[config.mk]
export PLATFORM = asap7
export DESIGN_NAME = result_uart_tx
export DESIGN_NICKNAME = d
export VERILOG_FILES = /design/src/rtl/result_uart_pkg.sv /design/src/rtl/result_fifo.sv /design/src/rtl/result_uart_tx.sv
export SDC_FILE = /design/constraint.sdc
export NUM_CORES = 1
export LEC_CHECK = 0
export BUFFER_PORTS_ARGS = -buffer_cell BUFx2_ASAP7_75t_R
export CAP_MARGIN = 10
export CORE_ASPECT_RATIO = 0.7
export CORE_MARGIN = 1
export CORE_UTILIZATION = 62
export CORNER = TC
export DETAILED_ROUTE_END_ITERATION = 8
export PLACE_DENSITY = 0.83
export SETUP_SLACK_MARGIN = 5.0
export SLEW_MARGIN = 20
export SYNTH_ARGS = -nofsm -noshare
export SYNTH_HDL_FRONTEND = slang
export SYNTH_SLANG_ARGS = --single-unit
[constraint.sdc]
# times in ps, capacitances in fF
create_clock -name clk -period 370 [get_ports clk]
set_input_delay 0 -clock clk [delete_from_list [all_inputs] [get_ports clk]]
set_output_delay 0 -clock clk [all_outputs]
set_load 10 [all_outputs]
[src/rtl/result_uart_pkg.sv]
// Shared types and constants for the result UART transmitter.
// Imported by the capture FIFO and the transmitter top.
package result_uart_pkg;

  typedef enum logic [1:0] {IDLE, START, DATA, STOP} tx_state_t;

  localparam int FRAME_BITS = 10;
  localparam int WORD_BYTES = 2;
  localparam int WORD_W     = 16;

  localparam logic [2:0] LAST_BIT = 3'd7;

endpackage

[src/rtl/result_fifo.sv]
// First-word-fall-through FIFO holding captured result words.
// Extra pointer bit tells full from empty.
module result_fifo
  import result_uart_pkg::*;
#(
  parameter int DEPTH = 4
) (
  input  logic              clk,
  input  logic              reset,
  input  logic              push,
  input  logic              pop,
  input  logic [WORD_W-1:0] din,
  output logic [WORD_W-1:0] dout,
  output logic              full,
  output logic              empty
);

  localparam int AW = $clog2(DEPTH);

  logic [AW:0]       wr_q, wr_d;
  logic [AW:0]       rd_q, rd_d;
  logic [WORD_W-1:0] mem_q [DEPTH];
  logic              do_push;
  logic              do_pop;

  assign empty = (wr_q == rd_q);
  assign full  = (wr_q[AW] != rd_q[AW]) &&
                 (wr_q[AW-1:0] == rd_q[AW-1:0]);

  // A pop on the same edge frees the slot a full push needs
  assign do_pop  = pop && !empty;
  assign do_push = push && (!full || do_pop);
  assign dout    = mem_q[rd_q[AW-1:0]];

  // Pointer advance
  always_comb begin
    wr_d = wr_q;
    rd_d = rd_q;
    if (do_push) wr_d = wr_q + (AW+1)'(1);
    if (do_pop)  rd_d = rd_q + (AW+1)'(1);
  end

  // Pointer registers
  always_ff @(posedge clk or posedge reset) begin
    if (reset) begin
      wr_q <= '0;
      rd_q <= '0;
    end else begin
      wr_q <= wr_d;
      rd_q <= rd_d;
    end
  end

  // Storage write; contents are don't-care until pushed
  always_ff @(posedge clk) begin
    if (do_push) mem_q[wr_q[AW-1:0]] <= din;
  end

endmodule

[src/rtl/result_uart_tx.sv]
// Captures changes on the result bus and sends each word
// as two 8N1 frames, high byte first.
module result_uart_tx
  import result_uart_pkg::*;
#(
  parameter int CLKS_PER_BIT = 16,
  parameter int FIFO_DEPTH   = 4
) (
  input  logic              clk,
  input  logic              reset,
  input  logic [WORD_W-1:0] result,
  output logic              tx,
  output logic              busy,
  output logic              overflow
);

  localparam int CW = $clog2(CLKS_PER_BIT);
  localparam logic [CW-1:0] CNT_MAX =
    CW'(CLKS_PER_BIT - 1);

  tx_state_t         state_q, state_d;
  logic [CW-1:0]     cnt_q, cnt_d;
  logic [2:0]        bit_q, bit_d;
  logic [WORD_W-1:0] shreg_q, shreg_d;
  logic              bsel_q, bsel_d;
  logic [WORD_W-1:0] last_q;
  logic              ovf_q;

  logic              change;
  logic              pop;
  logic              full;
  logic              empty;
  logic [WORD_W-1:0] fifo_dout;
  logic              tick;
  logic [7:0]        cur_byte;

  assign change   = (result != last_q);
  assign tick     = (cnt_q == CNT_MAX);
  assign overflow = ovf_q;
  assign busy     = (state_q != IDLE) || !empty;

  result_fifo #(
    .DEPTH (FIFO_DEPTH)
  ) u_fifo (
    .clk   (clk),
    .reset (reset),
    .push  (change),
    .pop   (pop),
    .din   (result),
    .dout  (fifo_dout),
    .full  (full),
    .empty (empty)
  );

  // Change detector and sticky drop flag
  always_ff @(posedge clk or posedge reset) begin
    if (reset) begin
      last_q <= '0;
      ovf_q  <= 1'b0;
    end else if (change) begin
      last_q <= result;
      if (full && !pop) ovf_q <= 1'b1;
    end
  end

  // FSM state, bit timer and shift register
  always_ff @(posedge clk or posedge reset) begin
    if (reset) begin
      state_q <= IDLE;
      cnt_q   <= '0;
      bit_q   <= '0;
      shreg_q <= '0;
      bsel_q  <= 1'b0;
    end else begin
      state_q <= state_d;
      cnt_q   <= cnt_d;
      bit_q   <= bit_d;
      shreg_q <= shreg_d;
      bsel_q  <= bsel_d;
    end
  end

  // Next state: frame sequencing and word pops
  always_comb begin
    state_d = state_q;
    cnt_d   = '0;
    bit_d   = bit_q;
    shreg_d = shreg_q;
    bsel_d  = bsel_q;
    pop     = 1'b0;
    if (state_q != IDLE)
      cnt_d = tick ? '0 : cnt_q + CW'(1);
    unique case (state_q)
      IDLE: begin
        if (!empty) begin
          pop     = 1'b1;
          shreg_d = fifo_dout;
          bsel_d  = 1'b0;
          state_d = START;
        end
      end
      START: begin
        if (tick) state_d = DATA;
      end
      DATA: begin
        if (tick) begin
          bit_d = bit_q + 3'd1;
          if (bit_q == LAST_BIT) state_d = STOP;
        end
      end
      STOP: begin
        if (tick) begin
          if (!bsel_q) begin
            bsel_d  = 1'b1;
            state_d = START;
          end else if (!empty) begin
            pop     = 1'b1;
            shreg_d = fifo_dout;
            bsel_d  = 1'b0;
            state_d = START;
          end else begin
            state_d = IDLE;
          end
        end
      end
      default: state_d = IDLE;
    endcase
  end

  // Serial line level for the current state
  always_comb begin
    cur_byte = bsel_q ? shreg_q[7:0] : shreg_q[15:8];
    tx       = 1'b1;
    unique case (state_q)
      IDLE:    tx = 1'b1;
      START:   tx = 1'b0;
      DATA:    tx = cur_byte[bit_q];
      STOP:    tx = 1'b1;
      default: tx = 1'b1;
    endcase
  end

endmodule

==> results by stage, run 1 <==
Logic synthesis:
- The average cell area after synthesis is 0.150 um2.
- After synthesis, the share of flip-flops with an asynchronous set or reset is 0.434.
- Sorting the synthesized cells by how often they occur yields INVx1 (81), DFFHQNx1 (64), BUFx2 (58).
- In the synthesized netlist the dominant register cell turns out to be DFFHQNx1.
- For this run, the number of Yosys warnings is 1.
- The count of state elements after synthesis is 113.
- The area share of the leading cell type in the synthesized netlist is 0.206.
- Of the synthesized area, sequential elements account for 0.411.
- In the post-synthesis netlist, the cell with the most instances is INVx1.
- The number of cells produced by synthesis is 604.
- Ranked by total cell area, the synthesized netlist is headed by DFFHQNx1 (21%), DFFASRHQNx1 (20%), AO211x2 (12%).
- The number of unique standard cell types used by synthesis is 30.
- The netlist area before placement is 90.7 um2.
- The synthesized design spends more area on one cell type than any other, namely DFFHQNx1.

Timing:
- For this run, the top clock speed supported by timing is 2.83 GHz.
- The number of setup violations in the final report is 0.
- The worst slew margin relative to its limit is 0.244.
- The least setup slack across all paths after layout is 16.2 ps.
- In the finished design, the share of the clock period the worst path needs comes to 0.956.
- The post-layout minimum cycle time is 354 ps.
- Setup repair after global routing left no endpoint under its margin.
- For the pin with the worst max-slew slack, the measured transition is 242 ps.
- The number of hold-slack violations in the final timing report is 0.
- The clock arrives with 6.54 ps of skew.
- In the final timing run, aggregate negative setup slack is 0 ps.
- The count of final max-slew check failures is 0.

Floorplanning:
- The width of the die is 16.5 um.
- The floorplan has 37 rows.
- The floorplan step set the die height to 12.1 um.
- In this run the standard cell core region covers 144 um2.
- The floorplan step defined a die boundary enclosing 199 um2.
- The effective utilization at floorplan is 0.630.
- The number of primary I/O pins is 21.

Power:
- The overall power of the completed layout is 2100 uW.
- The power density relative to cell area is 20300 nW/um2.
- The worst vdd rail ir drop is 6.70 mV.
- Of the total power, the share spent switching nets is 0.339.
- Of the total power, the clock network draws 0.202.
- Of the total power, registers draw 0.358.
- The relative contribution of combinational cells to total power is 0.440.
- The analysis attributes to cell leakage a power of 0.0782 uW.
- Summed over all nets, the switching power comes to 711 uW.
- The internal power of the cells is 1390 uW.

Clock network:
- CTS placed an instance of BUFx4 at the clock tree root.
- Buffers inserted during clock tree synthesis total 17.
- For the worst-skew pair, the clock arrives at the later sink with an insertion delay of 84 ps.
- The clock slew at the register clock pins of the worst setup and hold paths is 15 ps.
- In this run the deepest clock path goes through 2 buffers.
- For this design, the sink count on the clock tree is 113.
- The H-tree depth is 4.
- The clock tree from TritonCTS is done.

Setup path:
- The biggest cell delay along the critical path is 66 ps.
- The endpoint identified for the worst register-to-register timing path is u_fifo.mem_q[1][8].
- Of all nets on the critical path, the largest fanout is 40.
- The critical path endpoint category is a register.
- The critical path starts at last_q[10].
- The worst register-to-register path begins at last_q[10].
- The arrival time of data at the critical path endpoint is 428 ps.
- The type of the setup path with the least slack is reg2reg.
- The worst-case reg-to-reg path depth is 6.
- The required time of the critical path is 444 ps.
- The critical path goes through XOR2x2, AND4x1, AND5x2, BUFx6f, AOI21x1, OA21x2.
- The element type at the critical path start is a register.
- Across all register-to-register paths, the minimum setup slack is 16 ps.
- The worst-path cell with the longest stage delay is AOI21x1.

Min path:
- In this run the worst hold path is classified as in2async.

Placement:
- Input and output buffers added on the ports amount to 20.
- Routability-driven placement finished with a final weighted congestion of 0.576.
- The post-place setup slack is 33.0 ps.
- The detailed placer's ending HPWL is 1.06 mm.

Route:
- For this run, design rule violations remaining after detail routing come to 0.
- The detail-routed via count per cell is 7.24.
- The detailed router finished its first iteration with 137 violations.
- Dividing the detail-routed wire length by the instance count gives 2.19 um.
- Once detail routing completed, the nets flagged for antenna violations numbered 0.
- The count of vias placed by the detailed router is 5809.
- The first detailed-routing pass took 4 iterations.
- The wire length reported by the detailed router is 1.76 mm.

Finish:
- The sequential cell area in the final layout is 37.2 um2.
- Summing all multi-input logic gate instances after layout gives 43.4 um2.
- In the final design database the tool counted 733 nets.
- The fraction of final layout cells sized beyond drive strength 1 is 0.493.
- The layout has 566 filler cells.
- The area overhead of the layout relative to synthesis is 13.9%.
- The repair_antennas step left the layout with diodes totalling 0.

GRT:
- The total overflow left after global routing is 0.
- The number of global-route vias before repair came to 5453.
- Entering global routing, the biggest net connects 51 pins.
- The first global-routing pass estimated 2.80 mm of wire.
- Across every metal layer, demand over resource in global routing totals 0.112.

Outcome:
- The flow ran to the end, and the final reports show no timing, DRC or antenna violations.

Job:
- The number of max-capacitance violations reported is 0.
==> cell usage in the layout (no fill, tap or decap), types with 23 or more instances in the layout <==
cell         count
AO211x2         48
AO21x1          23
AOI21x1         36
BUFx2          104
DFFASRHQNx1     49
DFFHQNx1        64
INVx1           80
NAND2x1         31
OA211x2         43
OA21x2          54
TIEHIx1         49
==> per-stage QoR <==
stage	utilization	hold slack, ps	cells	instance area (um2)
floorplan	-	30.8	652	92.8
global placement	0.637	14.3	685	91.7
detailed placement	0.637	14.5	685	91.7
CTS	0.716	0.000826	800	103
global route	0.717	11.6	802	103
finish	0.717	8.07	802	103
==> power groups by stage <==
stage	sequential (uW)	clock (uW)	combinational [uW]
3_5_place_dp	763	0	881
3_3_place_gp	758	0	862
6_report	751	424	922
2_1_floorplan	740	0	848
4_1_cts	749	421	911
5_1_grt	760	438	964
==> routing by layer <==
| layer | global-route usage | wire length (um) |
|---|---|---|
| M4 | 0.0268 | 165 |
| M3 | 0.241 | 928 |
| M5 | 0.0232 | 31 |
| M2 | 0.254 | 634 |
| M7 | 0 | 0 |
| M6 | 0 | 0 |
==> worst max-delay path by stage <==
| stage | endpoint | cells past startpoint | slack (ps) |
|---|---|---|---|
| 2_1_floorplan | u_fifo.mem_q[0][10] | 9 | 32 |
| 3_3_place_gp | u_fifo.mem_q[1][1] | 5 | 41 |
| 3_5_place_dp | u_fifo.mem_q[0][13] | 5 | 33 |
| 4_1_cts | tx | 7 | 6 |
| 5_1_grt | tx | 7 | 8 |
| 6_report | u_fifo.mem_q[1][8] | 6 | 16 |
==> flip-flops by register name, summed over array words and instances (netlist names) <==
signal and flops:
bsel_q 1, shreg_q 16, u_fifo.mem_q 64, u_fifo.rd_q 3
last_q 16, u_fifo.wr_q 3, state_q 2, overflow 1
cnt_q 4, bit_q 3
==> cell type report <==
cell class	instances	area share
well taps	74	0.0209
inverters	81	0.0344
clock buffers	26	0.0462
flip-flops and latches	113	0.361
multi-input cells	332	0.421
repair buffers	121	0.0920
clock inverters	6	0.00452
tie cells	49	0.0208
==> cell families (layout without fill, tap and decap cells) <==
kind of cell / Yosys count / count (layout) / synth area share
AOI/OAI and AO/OA: 223 / 223 / 0.343
buffers and inverters: 158 / 234 / 0.110
DFF: 113 / 113 / 0.411
and+or+nand+nor: 79 / 79 / 0.0830
xor gates and xnor gates: 30 / 30 / 0.0531
other: 1 / 49 / 0.000482
==> timing repair <==
action	CTS	global route
endpoints found under the setup margin	1	1
hold endpoints to repair	129	2
cloned	0	0
setup buffers	2	0
hold buffers	81	2
resized for setup	1	3
==> critical path: cells and delay by family, from the launching register on <==
| family | cells | cell delay, ps |
|---|---|---|
| xor gates and xnor gates | 1 | 39 |
| buffers and inverters | 1 | 39 |
| and+or+nand+nor | 2 | 80 |
| DFF | 1 | 61 |
| AOI/OAI and AO/OA | 2 | 110 |
No activity file was read; power rests on OpenSTA's default activity.
==> inputs of run 2 (changes only) <==
--- a/config.mk
+++ b/config.mk
@@ -12,7 +12,7 @@
 export CORE_UTILIZATION = 62
 export CORNER = TC
 export DETAILED_ROUTE_END_ITERATION = 8
-export PLACE_DENSITY = 0.83
+export PLACE_DENSITY = 0.82
 export SETUP_SLACK_MARGIN = 5.0
 export SLEW_MARGIN = 20
 export SYNTH_ARGS = -nofsm -noshare
==> run 2 against run 1 <==
First-iteration DRC count rose by 19%. Clock skew barely moved. Non-clock buffer count increased by 7. Clock power increased by 5.4%. Sequential share of layout area fell by 0.35 points. Largest power group unchanged.
==> results by stage, run 2 (same netlist as run 1, synthesis figures left out) <==
Outcome:
- The run finished with clean final reports.

Floorplanning:
- Pin placement for this block handled 21 I/O pins.
- The initial utilization of the core area, before any placement, comes to 0.630.
- The width of the die is 16.5 um.
- The die is 12.1 um tall.
- The number of standard-cell rows in the floorplan is 37.
- The core box area is 144 um2.
- The floorplan die area is 199 um2.

Route:
- For this run, design rule violations remaining after detail routing come to 0.
- For this block, the routed nets add up to 1.76 mm of wire.
- Summing over every cut layer, the via total after detailed routing is 5962.
- The first routing iteration left 163 violations.
- Dividing the detail-routed via count by the number of cells gives 7.37.
- The detailed-router iteration count before antenna repair is 4.
- The number of antenna-violating nets in the routed design is 0.
- After detailed routing, the average wire length per cell comes to 2.17 um.

Setup path:
- The required time of the critical path is 370 ps.
- The arrival time of data at the critical path endpoint is 356 ps.
- The worst setup path is launched from a register.
- The worst setup path is of the reg2out kind.
- The biggest cell delay along the critical path is 62 ps.
- Traced cell by cell, the critical path runs through BUFx6f, NAND2x1, OA211x2, OA21x2, OR4x1, OA211x2, BUFx3.
- Counting cells, the worst reg-to-reg path comes to 6.
- The largest individual stage delay along the critical path comes from the cell DFFASRHQNx1.
- Along the worst path, the maximum fanout reaches 17.
- The launch point of the worst reg-to-reg path is last_q[9].
- The setup slack of the most critical reg-to-reg path is 15 ps.
- The capturing point of the worst reg2reg path is u_fifo.mem_q[0][3].
- By instance count, the cell type seen most on the critical path is OA211x2.
- The critical path endpoint category is a primary output.

Clock network:
- The tree is rooted in a BUFx4.
- The total clock buffers created by CTS is 17.
- After clock tree synthesis, the clock-pin slew on the worst setup and hold paths is 15 ps.
- The H-tree generated during clock tree synthesis spans 4 levels.
- The clock tree from TritonCTS is done.
- At the later pin of the worst-skew pair, clock insertion delay measures 84 ps.
- Counting every sink on the clock net gives 113.
- The clock tree buffer depth is 2.

Placement:
- The detailed placer's ending HPWL is 1.06 mm.
- The total cell area at the placement stage is 91.7 um2.
- The quantity of I/O buffers inserted on ports is 20.
- At the end of routability-driven placement, the weighted congestion stood at 0.571.
- Before CTS, the worst setup slack after placement is 27.2 ps.

Finish:
- Counting the fill cells in the layout gives 562.
- The number of diodes is 0.
- Relative to the synthesized area, the layout overhead comes to 15.0%.
- The fraction of final layout cells sized beyond drive strength 1 is 0.498.
- The final instance area is 104 um2.
- The top cell types in the final layout, fill and taps aside, are BUFx2 (105), INVx1 (80), DFFHQNx1 (64), OA21x2 (54).
- The number of nets in the finished design is 740.
- The most frequent standard cell in the layout excluding fill and tap cells is BUFx2.
- The register with the most flip-flops in the layout has 64 of them.

Power:
- The power density relative to cell area is 20400 nW/um2.
- IR analysis of the VDD net gives a maximum drop of 7.34 mV.
- The overall power of the completed layout is 2130 uW.
- The analysis attributes to cell leakage a power of 0.0794 uW.

Timing:
- Setup repair after global routing could not meet its margin everywhere.
- The fraction of the cycle the final worst path needs is 0.961.
- The clock skew after layout is 6.57 ps.
- The worst path needs 356 ps of the cycle, external delays included.
- For this run, the top clock speed supported by timing is 2.81 GHz.
- At the pin with the least slew margin, the transition time is 150 ps.
- Setup violations remaining at the end of the flow were counted as 0.
- The final-layout setup total negative slack is 0 ps.
- The count of final max-slew check failures is 0.
- The number of hold-slack violations in the final timing report is 0.
- The worst pin sits at a relative slew slack of 0.531.
- Across all setup checks in the final design, the least slack found is 14.5 ps.
- On the final layout, the worst hold slack is 7.59 ps.

GRT:
- The global routing usage summed across all routing layers is 0.112.
- The global-route congestion overflow total is 0.
- Entering global routing, the biggest net connects 51 pins.
- The first-pass GRT wire length is 2.79 mm.
- The number of global-route vias before repair came to 5469.

Job:
- Across the run, the number of max-cap violations was 0.

Min path:
- In this run the worst hold path is classified as in2async.
[run 2: changes by cell type in the layout (fill, tap and decap cells not counted), sizes merged]
cell / delta
BUF: +7
[run 2: worst max path at each step]
stage,from,to,depth (start not counted)
finish,bsel_q,tx,7
global route,bsel_q,tx,7
CTS,bsel_q,tx,7
detailed placement,cnt_q[1],u_fifo.mem_q[0][1],5
global placement,last_q[9],u_fifo.mem_q[0][13],6
floorplan,state_q[0],u_fifo.mem_q[0][10],9
[run 2: through the flow]
step | instances | util
6_report | 809 | 0.724
5_1_grt | 809 | 0.724
4_1_cts | 803 | 0.718
3_5_place_dp | 688 | 0.637
3_3_place_gp | 688 | 0.637
2_1_floorplan | 652 | -
[run 2: power breakdown]
part | switching [uW] | total, uW | internal, uW
clock | 158 | 447 | 290
sequential | 113 | 748 | 635
combinational | 446 | 932 | 486
[run 2: layer usage]
metal	share of wire	global-route usage	vias to the layer above	wire (um)
M7	0	0	-	0
M1	-	-	2215	-
M4	0.12	0.0306	48	208
M5	0.020	0.0265	0	36
M6	0	0	0	0
M3	0.51	0.220	418	893
M2	0.35	0.272	3281	620
[run 2: timing repair]
action / in CTS / in global routing
setup buffers: 1 / 1
setup endpoints to repair: 1 / 1
resized for setup: 3 / 1
endpoints found under the hold margin: 129 / 25
hold buffers: 82 / 3
[run 2: final cells by class]
type	instances	area, um2	share of cell area
Clock inverter	6	0.452	0.00433
Sequential cell	113	37.2	0.357
Multi-Input combinational cell	332	43.4	0.417
Clock buffer	26	5.13	0.0492
Tap cell	74	2.16	0.0207
Inverter	81	3.56	0.0341
Tie cell	49	2.14	0.0205
Timing Repair Buffer	128	10.2	0.0976
[run 2: worst max-delay path: cells and delay by family (launching register included)]
| family | cells | cell delay, ps |
|---|---|---|
| buffers and inverters | 2 | 60 |
| AOI/OAI and AO/OA | 3 | 98 |
| and+or+nand+nor | 2 | 49 |
| DFF | 1 | 62 |
